File: src/rtl/alu_pkg.sv
// Shared decode constants and the issue-entry payload for the ALU issue stage.
package alu_pkg;

  typedef enum logic [3:0] {
    ALU_NOP  = 4'd0,
    ALU_ADD  = 4'd1,
    ALU_SUB  = 4'd2,
    ALU_SLL  = 4'd3,
    ALU_SRL  = 4'd4,
    ALU_AND  = 4'd5,
    ALU_OR   = 4'd6,
    ALU_NOR  = 4'd7,
    ALU_SLTU = 4'd8,
    ALU_SLT  = 4'd9
  } alu_code_e;

  typedef enum logic [1:0] {
    BR_NONE = 2'd0,
    BR_BEQ  = 2'd1,
    BR_BNE  = 2'd2
  } branch_e;

  localparam logic [5:0] OP_RTYPE = 6'h00;
  localparam logic [5:0] OP_BEQ   = 6'h04;
  localparam logic [5:0] OP_BNE   = 6'h05;
  localparam logic [5:0] OP_ADDI  = 6'h08;
  localparam logic [5:0] OP_ADDIU = 6'h09;
  localparam logic [5:0] OP_SLTI  = 6'h0A;
  localparam logic [5:0] OP_SLTIU = 6'h0B;
  localparam logic [5:0] OP_ANDI  = 6'h0C;
  localparam logic [5:0] OP_ORI   = 6'h0D;
  localparam logic [5:0] OP_LUI   = 6'h0F;
  localparam logic [5:0] OP_LW    = 6'h23;
  localparam logic [5:0] OP_SW    = 6'h2B;

  localparam logic [5:0] FN_SLL  = 6'h00;
  localparam logic [5:0] FN_SRL  = 6'h02;
  localparam logic [5:0] FN_SLLV = 6'h04;
  localparam logic [5:0] FN_SRLV = 6'h06;
  localparam logic [5:0] FN_ADD  = 6'h20;
  localparam logic [5:0] FN_ADDU = 6'h21;
  localparam logic [5:0] FN_SUB  = 6'h22;
  localparam logic [5:0] FN_SUBU = 6'h23;
  localparam logic [5:0] FN_AND  = 6'h24;
  localparam logic [5:0] FN_OR   = 6'h25;
  localparam logic [5:0] FN_NOR  = 6'h27;
  localparam logic [5:0] FN_SLT  = 6'h2A;
  localparam logic [5:0] FN_SLTU = 6'h2B;

  // One held issue entry: everything the ALU/EX side needs.
  typedef struct packed {
    alu_code_e   code;
    logic [31:0] op1;
    logic [31:0] op2;
    logic [4:0]  dest;
    branch_e     br;
    logic        illegal;
  } issue_t;

  function automatic logic [31:0] sext16(input logic [15:0] imm);
    return {{16{imm[15]}}, imm};
  endfunction

  function automatic logic [31:0] zext16(input logic [15:0] imm);
    return {16'b0, imm};
  endfunction

endpackage

File: src/rtl/alu_issue_stage_if.sv
// Instruction-side input handshake and ALU-side output handshake of the issue stage.
interface alu_issue_stage_if;
  logic        Flush;
  logic        InValid;
  logic        InReady;
  logic [31:0] Instr;
  logic [31:0] RsData;
  logic [31:0] RtData;
  logic        OutValid;
  logic        OutReady;
  logic [3:0]  ALU_Control;
  logic [31:0] InputData1;
  logic [31:0] InputData2;
  logic [4:0]  DestReg;
  logic [1:0]  BranchType;
  logic        Illegal;

  // Environment side: register read upstream plus the EX consumer downstream.
  modport master (
    output Flush, InValid, Instr, RsData, RtData, OutReady,
    input  InReady, OutValid, ALU_Control, InputData1, InputData2,
           DestReg, BranchType, Illegal
  );

  // Issue stage side.
  modport slave (
    input  Flush, InValid, Instr, RsData, RtData, OutReady,
    output InReady, OutValid, ALU_Control, InputData1, InputData2,
           DestReg, BranchType, Illegal
  );
endinterface

File: src/rtl/alu_decode.sv
// Combinational MIPS decode: raw instruction plus register values to one issue entry.
module alu_decode
  import alu_pkg::*;
(
  input  logic [31:0] instr,
  input  logic [31:0] rs_data,
  input  logic [31:0] rt_data,
  output issue_t      entry
);

  logic [5:0]  op;
  logic [5:0]  funct;
  logic [4:0]  rt_f;
  logic [4:0]  rd_f;
  logic [4:0]  shamt;
  logic [15:0] imm;
  logic        unused_rs_field;

  assign op              = instr[31:26];
  assign rt_f            = instr[20:16];
  assign rd_f            = instr[15:11];
  assign shamt           = instr[10:6];
  assign funct           = instr[5:0];
  assign imm             = instr[15:0];
  // Operand values arrive already read, so the rs register number itself is not needed.
  assign unused_rs_field = ^instr[25:21];

  // Opcode/funct decode; anything unrecognised collapses to an all-zero illegal entry.
  always_comb begin
    logic legal;
    entry = '0;
    legal = 1'b1;
    case (op)
      OP_RTYPE: begin
        entry.dest = rd_f;
        entry.op1  = rs_data;
        entry.op2  = rt_data;
        case (funct)
          FN_ADD, FN_ADDU: entry.code = ALU_ADD;
          FN_SUB, FN_SUBU: entry.code = ALU_SUB;
          FN_AND:          entry.code = ALU_AND;
          FN_OR:           entry.code = ALU_OR;
          FN_NOR:          entry.code = ALU_NOR;
          FN_SLT:          entry.code = ALU_SLT;
          FN_SLTU:         entry.code = ALU_SLTU;
          FN_SLL, FN_SRL: begin
            entry.code = (funct == FN_SLL) ? ALU_SLL : ALU_SRL;
            entry.op1  = rt_data;
            entry.op2  = {27'b0, shamt};
          end
          FN_SLLV, FN_SRLV: begin
            entry.code = (funct == FN_SLLV) ? ALU_SLL : ALU_SRL;
            entry.op1  = rt_data;
            entry.op2  = {27'b0, rs_data[4:0]};
          end
          default: legal = 1'b0;
        endcase
      end
      OP_ADDI, OP_ADDIU, OP_LW: begin
        entry.code = ALU_ADD;
        entry.op1  = rs_data;
        entry.op2  = sext16(imm);
        entry.dest = rt_f;
      end
      OP_SW: begin
        entry.code = ALU_ADD;
        entry.op1  = rs_data;
        entry.op2  = sext16(imm);
      end
      OP_SLTI, OP_SLTIU: begin
        entry.code = (op == OP_SLTI) ? ALU_SLT : ALU_SLTU;
        entry.op1  = rs_data;
        entry.op2  = sext16(imm);
        entry.dest = rt_f;
      end
      OP_ANDI, OP_ORI: begin
        entry.code = (op == OP_ANDI) ? ALU_AND : ALU_OR;
        entry.op1  = rs_data;
        entry.op2  = zext16(imm);
        entry.dest = rt_f;
      end
      OP_LUI: begin
        // lui is realised as an SLL of the zero-extended immediate by 16.
        entry.code = ALU_SLL;
        entry.op1  = zext16(imm);
        entry.op2  = 32'd16;
        entry.dest = rt_f;
      end
      OP_BEQ, OP_BNE: begin
        entry.code = ALU_SUB;
        entry.op1  = rs_data;
        entry.op2  = rt_data;
        entry.br   = (op == OP_BEQ) ? BR_BEQ : BR_BNE;
      end
      default: legal = 1'b0;
    endcase
    if (!legal) begin
      entry         = '0;
      entry.illegal = 1'b1;
    end
  end

endmodule

File: src/rtl/alu_issue_stage.sv
// Registered decode/issue stage: decode feeding a main register backed by one skid entry.
module alu_issue_stage
  import alu_pkg::*;
(
  input  logic               clk,
  input  logic               rst_n,
  alu_issue_stage_if.slave   bus
);

  issue_t dec;
  issue_t main_q;
  issue_t skid_q;
  logic   main_valid;
  logic   skid_valid;
  logic   accept;
  logic   drain;
  logic   main_hold;

  alu_decode u_decode (
    .instr   (bus.Instr),
    .rs_data (bus.RsData),
    .rt_data (bus.RtData),
    .entry   (dec)
  );

  // Ready depends only on registered skid state, so OutReady never reaches InReady.
  assign accept    = bus.InValid & ~skid_valid;
  assign drain     = main_valid & bus.OutReady;
  assign main_hold = main_valid & ~bus.OutReady;

  // Entry occupancy; the skid only fills when main is occupied and stalled.
  always_ff @(posedge clk or negedge rst_n) begin
    if (!rst_n) begin
      main_valid <= 1'b0;
      skid_valid <= 1'b0;
    end else if (bus.Flush) begin
      main_valid <= 1'b0;
      skid_valid <= 1'b0;
    end else begin
      main_valid <= accept | skid_valid | main_hold;
      skid_valid <= skid_valid ? ~drain : (accept & main_hold);
    end
  end

  // Payload moves: skid refills main on drain, otherwise new entries land in the free slot.
  always_ff @(posedge clk or negedge rst_n) begin
    if (!rst_n) begin
      main_q <= '0;
      skid_q <= '0;
    end else if (bus.Flush) begin
      main_q <= '0;
      skid_q <= '0;
    end else begin
      if (drain && skid_valid)
        main_q <= skid_q;
      else if (accept && (!main_valid || drain))
        main_q <= dec;
      if (accept && main_hold)
        skid_q <= dec;
    end
  end

  assign bus.InReady     = ~skid_valid;
  assign bus.OutValid    = main_valid;
  assign bus.ALU_Control = main_q.code;
  assign bus.InputData1  = main_q.op1;
  assign bus.InputData2  = main_q.op2;
  assign bus.DestReg     = main_q.dest;
  assign bus.BranchType  = main_q.br;
  assign bus.Illegal     = main_q.illegal;

endmodule

File: src/flat_wrapper.sv
// flat-port wrapper written by rule: the top's interface ports become plain ports
module alu_issue_stage_flat import alu_pkg::*;
  (clk, rst_n, bus_Flush, bus_InValid, bus_Instr, bus_RsData, bus_RtData, bus_OutReady, bus_InReady, bus_OutValid, bus_ALU_Control, bus_InputData1, bus_InputData2, bus_DestReg, bus_BranchType, bus_Illegal);
  alu_issue_stage_if bus_i ();
  input  logic clk;
  input  logic rst_n;
  input wire logic [$bits(bus_i.Flush)-1:0] bus_Flush;
  input wire logic [$bits(bus_i.InValid)-1:0] bus_InValid;
  input wire logic [$bits(bus_i.Instr)-1:0] bus_Instr;
  input wire logic [$bits(bus_i.RsData)-1:0] bus_RsData;
  input wire logic [$bits(bus_i.RtData)-1:0] bus_RtData;
  input wire logic [$bits(bus_i.OutReady)-1:0] bus_OutReady;
  output wire logic [$bits(bus_i.InReady)-1:0] bus_InReady;
  output wire logic [$bits(bus_i.OutValid)-1:0] bus_OutValid;
  output wire logic [$bits(bus_i.ALU_Control)-1:0] bus_ALU_Control;
  output wire logic [$bits(bus_i.InputData1)-1:0] bus_InputData1;
  output wire logic [$bits(bus_i.InputData2)-1:0] bus_InputData2;
  output wire logic [$bits(bus_i.DestReg)-1:0] bus_DestReg;
  output wire logic [$bits(bus_i.BranchType)-1:0] bus_BranchType;
  output wire logic [$bits(bus_i.Illegal)-1:0] bus_Illegal;
  assign bus_i.Flush = bus_Flush;
  assign bus_i.InValid = bus_InValid;
  assign bus_i.Instr = bus_Instr;
  assign bus_i.RsData = bus_RsData;
  assign bus_i.RtData = bus_RtData;
  assign bus_i.OutReady = bus_OutReady;
  assign bus_InReady = bus_i.InReady;
  assign bus_OutValid = bus_i.OutValid;
  assign bus_ALU_Control = bus_i.ALU_Control;
  assign bus_InputData1 = bus_i.InputData1;
  assign bus_InputData2 = bus_i.InputData2;
  assign bus_DestReg = bus_i.DestReg;
  assign bus_BranchType = bus_i.BranchType;
  assign bus_Illegal = bus_i.Illegal;
  alu_issue_stage u_core (.clk(clk), .rst_n(rst_n), .bus(bus_i));
endmodule
File: config.mk
export PLATFORM = ihp-sg13g2
export DESIGN_NAME = alu_issue_stage_flat
export DESIGN_NICKNAME = d
export VERILOG_FILES = /design/src/rtl/alu_pkg.sv /design/src/rtl/alu_issue_stage_if.sv /design/src/rtl/alu_decode.sv /design/src/rtl/alu_issue_stage.sv /design/src/flat_wrapper.sv
export SDC_FILE = /design/constraint.sdc
export NUM_CORES = 1
export LEC_CHECK = 0
export BUFFER_PORTS_ARGS = -buffer_cell sg13g2_buf_4
export CAP_MARGIN = 20
export CORE_MARGIN = 20
export CORE_UTILIZATION = 40
export DETAILED_ROUTE_END_ITERATION = 16
export PLACE_DENSITY = 0.65
export SYNTH_ARGS = -nofsm -noshare
export SYNTH_HDL_FRONTEND = slang
export SYNTH_SLANG_ARGS = --single-unit
export TNS_END_PERCENT = 1
File: constraint.sdc
create_clock -name clk -period 1.1 [get_ports clk]
set_input_delay 0.11 -clock clk [delete_from_list [all_inputs] [get_ports clk]]
set_output_delay 0.11 -clock clk [all_outputs]
set_load 0.1 [all_outputs]
File: ihp-sg13g2_excerpts/config.mk
# Excerpt of ihp-sg13g2/config.mk
# A value set with ?= is a default, which the design's own settings replace.
export DONT_USE_CELLS += \
sg13g2_lgcp_1 \
sg13g2_sighold \
sg13g2_slgcp_1 \
sg13g2_dfrbp_2
export MIN_ROUTING_LAYER    ?= Metal2
export MAX_ROUTING_LAYER    ?= Metal5
File: ihp-sg13g2_excerpts/tech.lef
# Excerpt of ihp-sg13g2/lef/sg13g2_tech.lef
LAYER Metal2
  TYPE ROUTING ;
  DIRECTION VERTICAL ;
  PITCH 0.48 ;
  WIDTH 0.20 ;
END Metal2
LAYER Metal3
  TYPE ROUTING ;
  DIRECTION HORIZONTAL ;
  PITCH 0.42 ;
  WIDTH 0.20 ;
END Metal3
LAYER Metal4
  TYPE ROUTING ;
  DIRECTION VERTICAL ;
  PITCH 0.48 ;
  WIDTH 0.20 ;
END Metal4
LAYER Metal5
  TYPE ROUTING ;
  DIRECTION HORIZONTAL ;
  PITCH 0.42 ;
  WIDTH 0.20 ;
END Metal5
# Excerpt of ihp-sg13g2/lef/sg13g2_stdcell.lef
SITE CoreSite
  CLASS CORE ;
  SIZE 0.48 BY 3.78 ;
END CoreSite
File: ihp-sg13g2_excerpts/setRC.tcl
# Excerpt of ihp-sg13g2/setRC.tcl
# kohm/um and pF/um, for estimates until the routed wires are extracted.
set_layer_rc -layer Metal2 -resistance 2.53519E-03 -capacitance 1.69121E-04
set_layer_rc -layer Metal3 -resistance 1.54329E-03 -capacitance 1.82832E-04
set_layer_rc -layer Metal4 -resistance 6.31424E-04 -capacitance 1.66454E-04
set_layer_rc -layer Metal5 -resistance 6.84051E-04 -capacitance 8.57431E-05
set_wire_rc -signal -resistance 2.07259E-03 -capacitance 1.73072E-04
set_wire_rc -clock -resistance 2.48603E-03 -capacitance 1.44812E-04
File: ihp-sg13g2_excerpts/cells.lib
/* Excerpt of the cell library that the flow read, with its values unchanged. Cells: for some kinds
   of gate, the type with the most instances after synthesis (run 1). It also covers part of the
   worst setup path after layout (run 1). Some of that path's arcs have their delay table, with only
   the index points near the path's slews and loads. Of an arc's conditions, only those that set its
   delay on the path are kept. Further tables are examples, with their first few index points only.
   Other cells, attributes and tables are omitted. */
/* ihp-sg13g2/lib/sg13g2_stdcell_typ_1p20V_25C.lib */
library (sg13g2_stdcell_typ_1p20V_25C) {
  delay_model : table_lookup;
  capacitive_load_unit (1,pf);
  leakage_power_unit : "1pW";
  time_unit : "1ns";
  voltage_unit : "1V";
  nom_temperature : 25;
  nom_voltage : 1.2;
  operating_conditions (sg13g2_stdcell_typ_1p20V_25C) {
    process : 1;
    temperature : 25;
    voltage : 1.2;
  }
  lu_table_template (TIMING_DELAY_7x7ds1) {
    variable_1 : input_net_transition;
    variable_2 : total_output_net_capacitance;
  }
  power_lut_template (passive_POWER_7x1ds1) {
    variable_1 : input_transition_time;
  }
  cell (sg13g2_a22oi_1) {
    area : 10.8486;
    cell_leakage_power : 138.865;
    pin (Y) {
      direction : "output";
      function : "!((A1*A2)+(B1*B2))";
    }
    pin (A1) {
      direction : "input";
      capacitance : 0.00310361;
      rise_capacitance : 0.00308057;
      fall_capacitance : 0.00312665;
    }
    pin (A2) {
      direction : "input";
      capacitance : 0.00309569;
      rise_capacitance : 0.00314706;
      fall_capacitance : 0.00304433;
    }
    pin (B1) {
      direction : "input";
      capacitance : 0.00303787;
      rise_capacitance : 0.00317505;
      fall_capacitance : 0.0029007;
    }
    pin (B2) {
      direction : "input";
      capacitance : 0.00301539;
      rise_capacitance : 0.00307879;
      fall_capacitance : 0.002952;
    }
  }
  cell (sg13g2_buf_4) {
    area : 14.5152;
    pin (X) {
      direction : "output";
      function : "A";
      timing () {
        related_pin : "A";
        timing_sense : positive_unate;
        timing_type : combinational;
        cell_fall (TIMING_DELAY_7x7ds1) {
          index_1 ("0.0186, 0.0966");
          index_2 ("0.001, 0.0936");
          values ( \
            "0.0624446, 0.126646", \
            "0.0998451, 0.165055" \
          );
        }
      }
    }
    pin (A) {
      direction : "input";
      capacitance : 0.00370215;
      rise_capacitance : 0.0038592;
      fall_capacitance : 0.00354511;
    }
  }
  cell (sg13g2_buf_8) {
    area : 23.5872;
    pin (X) {
      direction : "output";
      function : "A";
      timing () {
        related_pin : "A";
        timing_sense : positive_unate;
        timing_type : combinational;
        cell_fall (TIMING_DELAY_7x7ds1) {
          index_1 ("0.0186, 0.0966");
          index_2 ("0.001, 0.1872");
          values ( \
            "0.0630408, 0.128584", \
            "0.100198, 0.166951" \
          );
        }
      }
    }
    pin (A) {
      direction : "input";
      capacitance : 0.00856578;
      rise_capacitance : 0.00870885;
      fall_capacitance : 0.00842272;
    }
  }
  cell (sg13g2_dfrbpq_1) {
    area : 48.9888;
    cell_leakage_power : 510.516;
    pin (Q) {
      direction : "output";
      function : "IQ";
    }
    pin (CLK) {
      direction : "input";
      capacitance : 0.00276968;
      rise_capacitance : 0.00296935;
      fall_capacitance : 0.00253673;
      internal_power () {
        rise_power (passive_POWER_7x1ds1) {
          index_1 ("0.0186, 0.0966");
          values ( \
            "0.0110468, 0.0106605" \
          );
        }
      }
    }
    pin (D) {
      direction : "input";
      capacitance : 0.00141962;
      rise_capacitance : 0.00140953;
      fall_capacitance : 0.00142972;
    }
    pin (RESET_B) {
      direction : "input";
      capacitance : 0.00508666;
      rise_capacitance : 0.00509659;
      fall_capacitance : 0.00507838;
    }
    ff (IQ,IQN) {
      clear : "RESET_B'";
      clocked_on : "CLK";
      next_state : "D";
    }
  }
  cell (sg13g2_dfrbpq_2) {
    area : 50.8032;
    pin (Q) {
      direction : "output";
      function : "IQ";
      timing () {
        related_pin : "CLK";
        timing_sense : non_unate;
        timing_type : rising_edge;
        cell_fall (TIMING_DELAY_7x7ds1) {
          index_1 ("0.0186, 0.0966, 0.174");
          index_2 ("0.001, 0.0468, 0.078");
          values ( \
            "0.166796, 0.229169, 0.264228", \
            "0.204373, 0.266674, 0.301771", \
            "0.229688, 0.291984, 0.327085" \
          );
        }
      }
    }
    pin (CLK) {
      direction : "input";
      capacitance : 0.00277906;
      rise_capacitance : 0.00297907;
      fall_capacitance : 0.00254571;
    }
    pin (D) {
      direction : "input";
      capacitance : 0.00142328;
      rise_capacitance : 0.00141333;
      fall_capacitance : 0.00143324;
    }
    pin (RESET_B) {
      direction : "input";
      capacitance : 0.00513072;
      rise_capacitance : 0.00514108;
      fall_capacitance : 0.00512209;
    }
    ff (IQ,IQN) {
      clear : "RESET_B'";
      clocked_on : "CLK";
      next_state : "D";
    }
  }
  cell (sg13g2_nand2b_2) {
    area : 14.5152;
    pin (Y) {
      direction : "output";
      function : "!(!A_N*B)";
      timing () {
        related_pin : "A_N";
        timing_sense : positive_unate;
        timing_type : combinational;
        cell_fall (TIMING_DELAY_7x7ds1) {
          index_1 ("0.0186, 0.0966, 0.174");
          index_2 ("0.001, 0.0468, 0.078");
          values ( \
            "0.0842136, 0.188233, 0.254974", \
            "0.122387, 0.226631, 0.293458", \
            "0.148539, 0.254066, 0.320917" \
          );
        }
      }
    }
    pin (A_N) {
      direction : "input";
      capacitance : 0.00219968;
      rise_capacitance : 0.00223209;
      fall_capacitance : 0.00216728;
    }
    pin (B) {
      direction : "input";
      capacitance : 0.00561566;
      rise_capacitance : 0.00570838;
      fall_capacitance : 0.00552294;
    }
  }
  cell (sg13g2_nor2b_2) {
    area : 12.7008;
    pin (Y) {
      direction : "output";
      function : "!(A+!B_N)";
      timing () {
        related_pin : "B_N";
        timing_sense : positive_unate;
        timing_type : combinational;
        cell_fall (TIMING_DELAY_7x7ds1) {
          index_1 ("0.0186, 0.0966");
          index_2 ("0.001, 0.0468");
          values ( \
            "0.0700496, 0.129777", \
            "0.10684, 0.167617" \
          );
        }
      }
    }
    pin (A) {
      direction : "input";
      capacitance : 0.00567165;
      rise_capacitance : 0.00582798;
      fall_capacitance : 0.00551533;
    }
    pin (B_N) {
      direction : "input";
      capacitance : 0.00268047;
      rise_capacitance : 0.00272502;
      fall_capacitance : 0.00263592;
    }
  }
  cell (sg13g2_o21ai_1) {
    area : 9.072;
    cell_leakage_power : 126.64;
    pin (Y) {
      direction : "output";
      function : "!((A1+A2)*B1)";
      timing () {
        related_pin : "A2";
        timing_sense : negative_unate;
        timing_type : combinational;
        cell_rise (TIMING_DELAY_7x7ds1) {
          index_1 ("0.0186, 0.0966");
          index_2 ("0.001, 0.0234");
          values ( \
            "0.0584838, 0.216364", \
            "0.0878974, 0.251992" \
          );
        }
      }
      timing () {
        related_pin : "B1";
        timing_sense : negative_unate;
        timing_type : combinational;
        when : "(!A1 * A2)";
        cell_fall (TIMING_DELAY_7x7ds1) {
          index_1 ("0.0186, 0.0966, 0.174");
          index_2 ("0.001, 0.0234");
          values ( \
            "0.0305325, 0.125421", \
            "0.0513187, 0.164905", \
            "0.0623565, 0.198658" \
          );
        }
      }
    }
    pin (A1) {
      direction : "input";
      capacitance : 0.00337155;
      rise_capacitance : 0.00346418;
      fall_capacitance : 0.00327892;
    }
    pin (A2) {
      direction : "input";
      capacitance : 0.0033406;
      rise_capacitance : 0.00352754;
      fall_capacitance : 0.00315366;
    }
    pin (B1) {
      direction : "input";
      capacitance : 0.00320963;
      rise_capacitance : 0.00329962;
      fall_capacitance : 0.00311964;
    }
  }
}
Yosys cells after proc, flatten, opt, wreduce, memory -nomap -nowiden
Index checks and enable logic that the tools add are counted. Widths: inputs -> output; s select.

Flip-flop bits (word level): 154. Input bits: 101. Output and inout bits: 78. Logic and storage cells: 87.

Equality and inequality tests: 23. Multiplexer cells: 21. Bitwise logic cells: 9. Reduce and logical (&&, ||, !) cells: 20.

Operators with widths (number): $mux 76 (6); $pmux 68 s6 (1); $pmux 64 s2 (1); $eq 6x6->1 const B (11); $eq 6x4->1 const B (7); $pmux 4 s9 (1); $eq 6x3->1 const B (4); $reduce_or 2->1 (7); $reduce_or 13->1 (1); $logic_not 6->1 (2); $reduce_or 11->1 (1); $pmux 5 s2 (1); $reduce_or 8->1 (1); $eq 6x2->1 const B (1); $mux 2 (3); $mux 3 (2); $mux 1 (5); $and 1x1->1 (4); $reduce_or 4->1 (1); $logic_and 1x1->1 (3); $not 1->1 (3); $reduce_bool 3->1 (1); $or 1x1->1 (2); $pmux 1 s2 (1); 3 further kinds (3).

Depth between registers and ports, before layout
Gate-level depths: netlist (run 1).

Depth in word-level cells: 8. Depth in mapped cells: 10. Depth with buffers taken out: 5.

Modules after synthesis
Synthesis (run 1) repeated with hierarchy kept, for this count alone.

Cells, all modules: 989. Area total of the unflattened synthesis: 16472.8 µm².

Modules (own cells, without submodules): alu_issue_stage (instances 1, cells each 687, area an instance 12779.6 µm², seq. area each 7544.3 µm²); alu_decode (instances 1, cells each 302, area an instance 3693.2 µm², seq. area each 0.0 µm²).

Least setup slack after synthesis (run 1)
No wires, ideal clock.

Path kind: register -> register. Start: reg u_core.main_valid (netlist: u_core.bus.OutValid). End: reg u_core.skid_q[6] (netlist name). Data arrival time: 1.395 ns. Data required time: 0.973 ns. Slack: -0.423 ns. Stages on the path, launching flop included: 11. Path buffers: 5. Path through: dfrbpq_1 -> nand2b_1 -> buf_2 -> or2_1 -> buf_1 -> nor4_2 -> nor2b_2 -> buf_8 -> buf_16 -> buf_8 -> o21ai_1.

Longest elaborated chain between the ends: 3.

Ends and longest elaborated chain: start, declared (RTL line alu_issue_stage.sv:13) `logic main_valid;`; start signal, assigned (RTL line alu_issue_stage.sv:40) `main_valid <= accept | skid_valid | main_hold;`; $and 1x1->1 (RTL line alu_issue_stage.sv:29) `assign main_hold = main_valid & ~bus.OutReady;`; $logic_and 1x1->1 (RTL line alu_issue_stage.sv:58) `if (accept && main_hold)`; $reduce_bool 2->1 (no line); end signal, assigned (RTL line alu_issue_stage.sv:49) `skid_q <= '0;`; end signal, assigned (RTL line alu_issue_stage.sv:52) `skid_q <= '0;`; end signal, assigned (RTL line alu_issue_stage.sv:59) `skid_q <= dec;`; end, declared (RTL line alu_issue_stage.sv:12) `issue_t skid_q;`.

Every way passes these cells. A chain may end at the register's enable or synchronous reset.

Worst setup path in the final report (run 1)
Start: reg u_core.skid_valid. End: reg u_core.skid_q[56] (netlist name).

Longest elaborated chain between the ends: 4.

Ends and longest elaborated chain: start, declared (RTL line alu_issue_stage.sv:14) `logic skid_valid;`; start signal, assigned (RTL line alu_issue_stage.sv:41) `skid_valid <= skid_valid ? ~drain : (accept & main_hold);`; $not 1->1 (RTL line alu_issue_stage.sv:27) `assign accept = bus.InValid & ~skid_valid;`; $and 1x1->1 (RTL line alu_issue_stage.sv:27); $logic_and 1x1->1 (RTL line alu_issue_stage.sv:58); $reduce_bool 2->1 (no line).

Every way passes these cells.

The excerpt's cells in the synthesized netlist (run 1)
Instances and area: o21ai_1 (number 172, area of all instances 1560.4 µm²); dfrbpq_1 (number 154, area of all instances 7544.3 µm²); a22oi_1 (number 108, area of all instances 1171.6 µm²); buf_8 (number 22, area of all instances 518.9 µm²); buf_4 (number 10, area of all instances 145.2 µm²); nand2b_2 (number 1, area of all instances 14.5 µm²); nor2b_2 (number 1, area of all instances 12.7 µm²); other types (27) (number 325, area of all instances 3028.2 µm²); all cells (number 793, area of all instances 13995.8 µm²).

Slew, load and delay along the final worst setup path (run 1)
Loads are pin plus wire capacitance. Wire resistance can move a delay away from a plain table lookup.

Path kind: register -> register. Clock arrival at the launching flip-flop: 0.3651 ns.

Arcs: dfrbpq_2 (pins CLK -> Q, edge in and out rise -> fall, input wire delay 0.0000 ns, input slew 0.0261 ns, fanout 3, load capacitance 0.0147 pF, arc delay 0.1890 ns, arrival at the output 0.5541 ns); nand2b_2 (pins A_N -> Y, edge in and out fall -> fall, input wire delay 0.0002 ns, input slew 0.0356 ns, fanout 4, load capacitance 0.0152 pF, arc delay 0.1248 ns, arrival at the output 0.6792 ns); buf_2 (pins A -> X, edge in and out fall -> fall, input wire delay 0.0002 ns, input slew 0.0583 ns, fanout 1, load capacitance 0.0093 pF, arc delay 0.0907 ns, arrival at the output 0.7701 ns); nor4_2 (pins D -> Y, edge in and out fall -> rise, input wire delay 0.0001 ns, input slew 0.0281 ns, fanout 1, load capacitance 0.0046 pF, arc delay 0.0870 ns, arrival at the output 0.8572 ns); o21ai_1 (pins B1 -> Y, edge in and out rise -> fall, input wire delay 0.0000 ns, input slew 0.1055 ns, fanout 1, load capacitance 0.0034 pF, arc delay 0.0651 ns, arrival at the output 0.9223 ns); nor2b_2 (pins B_N -> Y, edge in and out fall -> fall, input wire delay 0.0000 ns, input slew 0.0484 ns, fanout 3, load capacitance 0.0386 pF, arc delay 0.1327 ns, arrival at the output 1.0551 ns); buf_8 (pins A -> X, edge in and out fall -> fall, input wire delay 0.0013 ns, input slew 0.0941 ns, fanout 8, load capacitance 0.0659 pF, arc delay 0.1213 ns, arrival at the output 1.1778 ns); buf_4 (pins A -> X, edge in and out fall -> fall, input wire delay 0.0023 ns, input slew 0.0412 ns, fanout 5, load capacitance 0.0286 pF, arc delay 0.0924 ns, arrival at the output 1.2724 ns); o21ai_1 (pins A2 -> Y, edge in and out fall -> rise, input wire delay 0.0003 ns, input slew 0.0359 ns, fanout 1, load capacitance 0.0046 pF, arc delay 0.0904 ns, arrival at the output 1.3630 ns).

Data arrival time: 1.3631 ns. Data required time: 1.3312 ns. Slack: -0.0319 ns.

==> results.py, run 1 <==
metrics = {
    "layout": {
        "layout_common_cells": "buf_4 (184), o21ai_1 (172), dfrbpq_1 (152), a22oi_1 (108), buf_1 (99)",
        "area.growth.synth_to_final_pct": 44.4,
        "regArea_um2": 7550,
        "multi_input_area_um2": 5210,
        "fill_cells": 1710,
        "fin_nets": 1279,
        "mostFrequentLayoutCell": "buf_4",
        "drive_above_1_share_pct": 30.8,
        "final_cell_area_um2": 20200,
        "diodes": 0,
        "post-route-util_pct": 59.7,
    },
    "worst_setup_path": {
        "required_ns": 1.33,
        "critical-path-max-stage-delay_ns": 0.19,
        "endpoint_kind": "flop",
        "start_kind": "flop",
        "worstPathMaxFanout": 8,
        "crit_family": "simple AND/OR/NAND/NOR gates",
        "cp_data_arrival_time_ns": 1.36,
        "cp_common_cell": "o21ai_1",
        "criticalPathCategory": "flop to flop",
        "crit_chain": "nand2b_2 -> buf_2 -> nor4_2 -> o21ai_1 -> nor2b_2 -> buf_8 -> buf_4 -> o21ai_1",
        "crit_path_top_delay_cell": "dfrbpq_2",
        "critPathBufInv": 3,
    },
    "timing": {
        "slew_violations": 0,
        "hold_viol": 0,
        "max_clock_freq_mhz": 883,
        "drv_fanout": 1,
        "worst_pin_slew_ns": 0.248,
        "finClkSkew_ns": 0.00712,
        "setup_ws_ns": -0.0319,
        "post-route-period-util_pct": 103,
        "relSlewSlack_pct": 90.1,
        "fin_crit_ns": 1.13,
        "finalSetupViolCount": 34,
        "tns_ns": -0.343,
        "rsz0062_at_grt": "true",
    },
    "clock_tree": {
        "clockBufferDepth": 3,
        "cts-root-buf": "buf_8",
        "path_clk_slew_ns": 0.03,
        "insertion_delay_ns": 0.37,
        "cts_sinks": 154,
        "cts_tree": "done",
        "htreeDepth": 5,
        "cts_buffers": 49,
    },
    "yosys": {
        "yosysSeqAreaShare_pct": 53.9,
        "synth.distinct_cells": 34,
        "synth-seq-cells": 154,
        "synth-warning-count": 1,
        "synth_area_um2": 14000,
        "syn_inst": 793,
        "postSynthNetCount": 894,
        "yosys_most_used_dff": "dfrbpq_1",
        "avgSynthCellArea_um2": 17.7,
    },
    "placement": {
        "place_area_um2": 18000,
        "port_buffers": 173,
        "dp_slack_ns": -0.204,
        "dp_hpwl_um": 29400,
        "place.gp.congestion": 0.568,
    },
    "drt": {
        "wl_metal3_um": 17400,
        "drt-metal2-wl_um": 19000,
        "ant_nets": 0,
        "vias": 7669,
        "remaining_drc_errors": 0,
        "initialDrtViolationCount": 430,
        "routedWlPerCell_um": 31.8,
        "first_pass_iters": 5,
        "wl_metal4_um": 1140,
        "highest_layer": "Metal5",
        "viasPerCell": 6.49,
        "drt-total-wl_um": 37600,
    },
    "floorplanning": {
        "coreArea_um2": 33900,
        "n_tap_cell": 0,
        "boundaryPins": 179,
        "num_rows": 48,
        "die_w_um": 227,
        "die-height_um": 227,
        "initial_core_util_pct": 41.3,
        "dieArea_um2": 51600,
    },
    "global_route": {
        "antenna_found_initial": 0,
        "grt_pass1_wl_um": 56800,
        "grt.total_usage_pct": 9.64,
        "grt_overflow_total": 0,
        "grt_pass1_vias": 7883,
        "grt_max_degree": 17,
    },
    "power": {
        "peakVddDrop_mv": 22.2,
        "p_leak_nw": 1050,
        "clock_power_share_pct": 41.5,
        "switching_share_pct": 17.1,
        "power_mw": 15.1,
        "p_switching_mw": 2.58,
        "power_frac_comb_pct": 7.9,
        "intPower_mw": 12.5,
        "p_per_area_nw_per_um2": 746,
        "seq_power_share_pct": 50.7,
    },
    "status": {
        "violations": "max-fanout violations, negative setup slack",
        "status": "finished with violations",
    },
    "job": {
        "maxCapViolCount": 0,
    },
    "min_path": {
        "hp-class": "input pin to flop",
    },
}
-- per-stage QoR --
stage               hold WS (ns)  std cells
floorplan                  0.207        793
global placement           0.272       1097
detailed placement         0.276       1097
CTS                      0.00495       1181
global route             0.00207       1182
finish                    0.0157       1182
-- area by class of cell --
type	count	area share (%)
clock buffers	49	7.44
clock inverters	6	0.162
inverters	24	0.655
multi-input cells	537	25.8
flip-flops and latches	154	37.3
repair buffers	412	28.7
-- timing repair --
action / 4_1_cts / 5_1_grt
endpoints found under the setup margin: 132 / 147
setup buffers: 5 / 0
hold buffers: 24 / 1
endpoints found under the hold margin: 32 / 1
gates resized for setup: 16 / 23
pin swaps: 13 / 22
-- cell usage after synthesis, drive strengths merged, types with 6 or more instances --
cell / number / share of area [%]
nand2: 97 / 5.1
a221oi: 24 / 2.5
nand2b: 7 / 0.49
a22oi: 108 / 8.4
inv: 24 / 0.93
o21ai: 172 / 11
nand3: 20 / 1.3
dfrbpq: 154 / 54
and2: 10 / 0.65
buf: 78 / 8.3
a21oi: 40 / 2.7
nor2: 13 / 0.70
nand4: 6 / 0.47
nor3: 15 / 1.1
nor2b: 8 / 0.54
-- sequential cells by signal (all words and copies together) (netlist names) --
register	count
u_core.bus.InputData2	32
u_core.bus.Illegal	1
u_core.skid_q	76
u_core.bus.DestReg	5
u_core.bus.BranchType	2
u_core.bus.ALU_Control	4
u_core.skid_valid	1
u_core.bus.OutValid	1
u_core.bus.InputData1	32
-- final timing paths --
check | from | end | slack, ns | cells past startpoint
worst max-delay path | u_core.skid_valid$_DFF_PN0_ | u_core.skid_q[56]$_DFFE_PN0P_ | -0.03 | 8
worst min-delay path | bus_RsData[31] | u_core.bus.InputData1[31]$_DFFE_PN0P_ | 0.02 | 3
worst max register to register | u_core.skid_valid$_DFF_PN0_ | u_core.skid_q[56]$_DFFE_PN0P_ | -0.03 | 8
worst min register to register | u_core.skid_q[38]$_DFFE_PN0P_ | u_core.skid_q[38]$_DFFE_PN0P_ | 0.28 | 2
max in group asynchronous | rst_n | u_core.skid_q[60]$_DFFE_PN0P_ | 0.66 | 3
min in group asynchronous | rst_n | u_core.bus.InputData1[24]$_DFFE_PN0P_ | 0.12 | 2
-- layer usage --
layer / up-vias / global-route usage (%)
Metal2: 3630 / 23.5
Metal3: 211 / 15.9
Metal4: 2 / 0.0428
Metal1: 3826 / -
Metal5: - / 0
-- kinds of logic (layout without fill, tap and decap cells) --
| group | after synthesis | in the layout | share of synthesized area [%] |
|---|---|---|---|
| AO/OA/AOI/OAI | 346 | 346 | 24.9 |
| AND/OR/NAND/NOR | 189 | 189 | 11.7 |
| flip-flops | 154 | 154 | 53.9 |
| buffers and inverters | 102 | 491 | 9.28 |
| multiplexers | 2 | 2 | 0.259 |
-- power groups by stage --
stage	clock (mW)	sequential, mW	combinational [mW]
after floorplan	0	7.80	0.370
after global placement	0	7.71	1.08
after detailed placement	0	7.71	1.09
after CTS	6.27	7.64	1.16
after global routing	6.54	7.64	1.27
final	6.26	7.64	1.19
-- worst reg2reg max path, delay by kind of cell (launching register included) --
kind,cells,stage delay (ns)
buffers and inverters,3,0.30
DFF,1,0.19
AOI/OAI and AO/OA,2,0.16
and+or+nand+nor,3,0.35
(Power assumes the default switching activity.)
==> run 2, diff against run 1 <==
clock period = 0.92 ns   (was 1.1 ns; I/O delays follow)
==> run 2 against run 1 <==
Compared with the run above: the run ends with negative hold slack, max-fanout violations, negative setup slack unresolved; worst setup slack lost 0.17 ns; total power up 21%; first-iteration DRC count is 1.4% lower; final cell count increased by 2.7%; clock power is 19% higher; wire length is 3.0% higher; count of clock-buffer cells in the layout increased by 1; flip-flop and latch count did not move; largest power group unchanged.
==> results.py, run 2 (synthesis results as in run 1) <==
metrics = {
    "status": {
        "status": "finished with violations",
        "violations": "negative hold slack, max-fanout violations, negative setup slack",
    },
    "layout": {
        "fin_cells": 1214,
        "fin_nets": 1310,
        "layout_common_cells": "buf_4 (194), o21ai_1 (172), dfrbpq_1 (152), a22oi_1 (108), buf_1 (95)",
        "drive_above_1_share_pct": 31.7,
        "post-route-util_pct": 61.6,
        "largest_reg_flops": 76,
        "largest_register": "u_core.skid_q",
        "area.growth.synth_to_final_pct": 49.0,
        "mostFrequentLayoutCell": "buf_4",
        "diodes": 0,
    },
    "clock_tree": {
        "path_clk_slew_ns": 0.03,
        "cts_hold_buf": 44,
        "cts-root-buf": "buf_8",
        "cts_tree": "done",
        "clockBufferDepth": 3,
        "htreeDepth": 5,
        "cts_sinks": 154,
        "insertion_delay_ns": 0.37,
        "cts_buffers": 49,
    },
    "floorplanning": {
        "n_tap_cell": 0,
        "die_w_um": 227,
        "coreArea_um2": 33900,
        "num_rows": 48,
        "boundaryPins": 179,
        "dieArea_um2": 51600,
        "initial_core_util_pct": 41.3,
        "die-height_um": 227,
    },
    "worst_setup_path": {
        "endpoint_kind": "flop",
        "critical-path-max-stage-delay_ns": 0.19,
        "r2r_slack_ns": -0.20,
        "crit_chain": "nand2b_2 -> or2_1 -> nor4_2 -> nor2b_2 -> buf_2 -> buf_4 -> o21ai_1",
        "worstPathMaxFanout": 8,
        "crit_path_top_delay_cell": "dfrbpq_2",
        "required_ns": 1.15,
        "crit_family": "simple AND/OR/NAND/NOR gates",
        "start_kind": "flop",
        "crit_start": "u_core.skid_valid$_DFF_PN0_",
        "crit_cells": 7,
        "critPathBufInv": 2,
        "r2r-start": "u_core.skid_valid$_DFF_PN0_",
        "r2r_cells": 7,
        "criticalPathCategory": "flop to flop",
        "timing.rr.end": "u_core.skid_q[37]$_DFFE_PN0P_",
        "critPathCapture": "u_core.skid_q[37]$_DFFE_PN0P_",
        "cp_data_arrival_time_ns": 1.36,
    },
    "global_route": {
        "grt_pass1_wl_um": 58700,
        "grt_overflow_total": 0,
        "grt_pass1_vias": 8116,
        "antenna_found_initial": 0,
        "grt_max_degree": 17,
        "grt.total_usage_pct": 9.94,
    },
    "drt": {
        "routedWlPerCell_um": 31.9,
        "ant_nets": 0,
        "drt-total-wl_um": 38700,
        "remaining_drc_errors": 0,
        "viasPerCell": 6.44,
        "first_pass_iters": 4,
        "initialDrtViolationCount": 424,
        "vias": 7815,
    },
    "power": {
        "p_leak_nw": 1020,
        "p_per_area_nw_per_um2": 872,
        "peakVddDrop_mv": 23.9,
    },
    "timing": {
        "worst_pin_slew_ns": 0.265,
        "fin_hold_ws_ns": -0.0246,
        "slew_violations": 0,
        "tns_ns": -19.99,
        "drv_fanout": 1,
        "hold_viol": 2,
        "rsz0062_at_grt": "true",
        "finalSetupViolCount": 147,
        "finClkSkew_ns": 0.00613,
        "post-route-period-util_pct": 122,
        "setup_ws_ns": -0.204,
        "relSlewSlack_pct": 89.4,
        "max_clock_freq_mhz": 889,
        "fin_crit_ns": 1.12,
    },
    "placement": {
        "place.gp.congestion": 0.562,
        "dp_hpwl_um": 29800,
        "port_buffers": 173,
        "dp_slack_ns": -0.354,
        "dpl.cell_count": 1111,
    },
    "job": {
        "maxCapViolCount": 0,
    },
    "min_path": {
        "hp-class": "input pin to flop",
    },
}
==> run 2: changes by cell type in the layout (fill, tap and decap cells not counted), sizes merged <==
cell | before | now
dlygate4sd3 | 25 | 44
buf | 436 | 449
==> run 2: how the worst min path moves through the flow <==
stage,start,slack (ns),cells after the start,end
after floorplan,rst_n,0.19,0,u_core.bus.ALU_Control[0]$_DFFE_PN0P_
after global placement,u_core.skid_q[30]$_DFFE_PN0P_,0.27,2,u_core.skid_q[30]$_DFFE_PN0P_
after detailed placement,u_core.skid_q[32]$_DFFE_PN0P_,0.28,2,u_core.skid_q[32]$_DFFE_PN0P_
after CTS,bus_RtData[31],-0.05,3,u_core.skid_q[39]$_DFFE_PN0P_
after global routing,bus_RtData[31],-0.04,3,u_core.bus.InputData2[31]$_DFFE_PN0P_
final,bus_RtData[31],-0.02,3,u_core.skid_q[39]$_DFFE_PN0P_
==> run 2: what timing repair did <==
item | in CTS | in global routing
endpoints found under the setup margin | 154 | 154
resized for setup | 27 | 18
pin swaps | 9 | 19
endpoints found under the hold margin | 72 | 3
setup buffers | 3 | 0
==> run 2: cell type report <==
class | count | area (um^2)
clock inverters | 6 | 32.7
clock buffers | 50 | 1510
repair buffers | 443 | 6420
fillers | 1679 | 13000
inverters | 24 | 132
multi-input cells | 537 | 5210
flip-flops and latches | 154 | 7550
==> run 2: metal layers <==
metal	track usage, %	wire length (um)
Metal2	24.5	19900
Metal3	16.0	17500
Metal4	0.240	1350
Metal5	0	0
==> run 2: metrics by stage <==
stage / area (um^2) / power (mW)
after floorplan: 14000 / 9.76
after global placement: 18300 / 10.6
after detailed placement: 18300 / 10.6
after CTS: 20700 / 18.2
after global routing: 20900 / 18.6
final: 20900 / 18.2
==> run 2: report_power, final <==
group | switching (mW) | internal, mW
sequential | 0.0174 | 9.12
clock | 2.30 | 5.18
combinational | 0.784 | 0.782
total | 3.10 | 15.1
==> run 2: worst register-to-register path: stages (launching register included) <==
cell and delay, ns:
dfrbpq_2 0.19, nand2b_2 0.14, or2_1 0.14, nor4_2 0.11
nor2b_2 0.10, buf_2 0.12, buf_4 0.11, o21ai_1 0.10
==> run 3, diff against run 2 <==
BUFFER_PORTS_ARGS = default   (was -buffer_cell sg13g2_buf_4)
DONT_BUFFER_PORTS = 1   (was default)
PLACE_DENSITY = 0.58   (was 0.65)
==> run 3 against run 2 <==
Compared with the run above: the run still ends with negative hold slack, max-fanout violations, negative setup slack unresolved; design area down 6.5%; combinational power shrank 20%; die area unchanged; hold slack got worse by 0.11 ns; critical path type is now input pin to flop; highest routed layer is now Metal5.
==> results.py, run 3 (synthesis results as in run 1) <==
metrics = {
    "status": {
        "violations": "negative hold slack, max-fanout violations, negative setup slack",
        "status": "finished with violations",
    },
    "timing": {
        "tns_ns": -26.65,
        "worst_pin_slew_ns": 0.352,
        "post-route-period-util_pct": 127,
        "drv_fanout": 2,
        "max_clock_freq_mhz": 855,
        "hold_viol": 55,
        "setup_ws_ns": -0.250,
        "finClkSkew_ns": 0.00322,
        "relSlewSlack_pct": 85.9,
        "rsz0062_at_grt": "true",
        "fin_hold_ws_ns": -0.136,
        "finalSetupViolCount": 150,
        "fin_crit_ns": 1.17,
        "slew_violations": 0,
    },
    "global_route": {
        "grt_max_degree": 155,
        "grt_pass1_vias": 7876,
        "grt.total_usage_pct": 9.97,
        "grt_pass1_wl_um": 58300,
        "grt_overflow_total": 0,
        "antenna_found_initial": 0,
    },
    "placement": {
        "dp_slack_ns": -0.275,
        "place.gp.congestion": 0.598,
        "place_area_um2": 15800,
        "port_buffers": 0,
        "dpl.cell_count": 949,
        "dp_hpwl_um": 28200,
    },
    "min_path": {
        "hp-class": "input pin to async pin",
    },
    "drt": {
        "remaining_drc_errors": 0,
        "ant_nets": 0,
        "drt-total-wl_um": 39400,
        "initialDrtViolationCount": 555,
        "viasPerCell": 7.01,
        "routedWlPerCell_um": 35.7,
        "vias": 7742,
        "first_pass_iters": 4,
    },
    "clock_tree": {
        "insertion_delay_ns": 0.37,
        "clockBufferDepth": 3,
        "path_clk_slew_ns": 0.03,
        "htreeDepth": 5,
        "cts-root-buf": "buf_8",
        "cts_buffers": 49,
        "cts_tree": "done",
        "cts_sinks": 154,
    },
    "layout": {
        "final_cell_area_um2": 19500,
        "fill_cells": 1725,
        "drive_above_1_share_pct": 22.7,
        "mostFrequentLayoutCell": "o21ai_1",
        "regArea_um2": 7550,
        "area.growth.synth_to_final_pct": 39.4,
        "fin_cells": 1104,
        "layout_common_cells": "o21ai_1 (172), dfrbpq_1 (153), a22oi_1 (108), dlygate4sd3_1 (94), nand2_1 (89)",
        "largest_register": "u_core.skid_q",
        "fin_nets": 1200,
        "multi_input_area_um2": 5210,
        "diodes": 0,
        "largest_reg_flops": 76,
    },
    "worst_setup_path": {
        "criticalPathCategory": "input pin to flop",
        "worstPathMaxFanout": 8,
        "crit_start": "bus_Flush",
        "r2r_slack_ns": -0.24,
        "r2r_cells": 8,
        "critPathCapture": "u_core.bus.InputData1[31]$_DFFE_PN0P_",
        "cp_data_arrival_time_ns": 1.40,
        "timing.rr.end": "u_core.bus.InputData1[31]$_DFFE_PN0P_",
        "r2r-start": "u_core.skid_valid$_DFF_PN0_",
        "required_ns": 1.15,
        "endpoint_kind": "flop",
        "start_kind": "input pin",
    },
    "floorplanning": {
        "n_tap_cell": 0,
        "initial_core_util_pct": 41.3,
        "boundaryPins": 179,
        "num_rows": 48,
        "dieArea_um2": 51600,
        "die_w_um": 227,
        "coreArea_um2": 33900,
        "die-height_um": 227,
    },
    "power": {
        "p_leak_nw": 1090,
        "peakVddDrop_mv": 13.9,
        "p_per_area_nw_per_um2": 918,
    },
    "job": {
        "maxCapViolCount": 0,
    },
}
==> run 3: cell types whose count changed in the layout (fill, tap and decap cells not counted), sizes merged <==
cell,delta
buf,-160
dlygate4sd3,+50
==> run 3: repair_timing <==
item,in CTS,in global routing
setup buffers,2,1
pin swaps,19,29
resized for setup,41,58
hold buffers,91,3
endpoints found under the hold margin,220,17
endpoints found under the setup margin,176,197
==> run 3: critical path: stages <==
cell	delay, ns
dlygate4sd3_1	0.40
buf_2	0.14
inv_1	0.05
nand4_1	0.16
nor3_2	0.14
a21oi_2	0.09
buf_8	0.13
buf_16	0.08
o21ai_1	0.11
==> run 3: per-layer routing <==
metal	vias up	wire (um)	global-route usage [%]
Metal1	3649	-	-
Metal2	3761	19600	24.5
Metal3	326	17700	15.9
Metal4	6	2080	0.488
Metal5	-	17	0
==> run 3: cell type report <==
| class | count | share of cell area (%) |
|---|---|---|
| Clock buffer | 50 | 7.75 |
| Timing Repair Buffer | 333 | 26.0 |
| Inverter | 24 | 0.697 |
| Multi-Input combinational cell | 537 | 26.7 |
| Clock inverter | 6 | 0.167 |
| Sequential cell | 154 | 38.7 |
==> run 3: how the worst min path moves through the flow <==
stage                    from                                     to  slack (ns)  cells after the start
floorplan               rst_n  u_core.bus.ALU_Control[0]$_DFFE_PN0P_        0.19                      0
global placement    bus_Flush           u_core.skid_q[2]$_DFFE_PN0P_        0.16                      1
detailed placement  bus_Flush          u_core.skid_q[75]$_DFFE_PN0P_        0.16                      1
CTS                     rst_n  u_core.bus.ALU_Control[2]$_DFFE_PN0P_       -0.15                      0
global route            rst_n           u_core.skid_q[2]$_DFFE_PN0P_       0.009                      0
finish                  rst_n           u_core.skid_q[2]$_DFFE_PN0P_       -0.14                      0
==> run 3: power by group <==
part | total (mW) | internal [mW] | switching, mW
registers | 9.14 | 9.12 | 0.0175
logic | 1.25 | 0.626 | 0.619
clock network | 7.53 | 5.18 | 2.35
total | 17.9 | 14.9 | 2.99
==> run 3: stage by stage <==
stage	total power, mW	utilization, %
floorplan	9.76	-
global placement	10.1	46.7
detailed placement	10.1	46.7
CTS	17.9	56.4
global route	18.3	57.6
finish	17.9	57.6
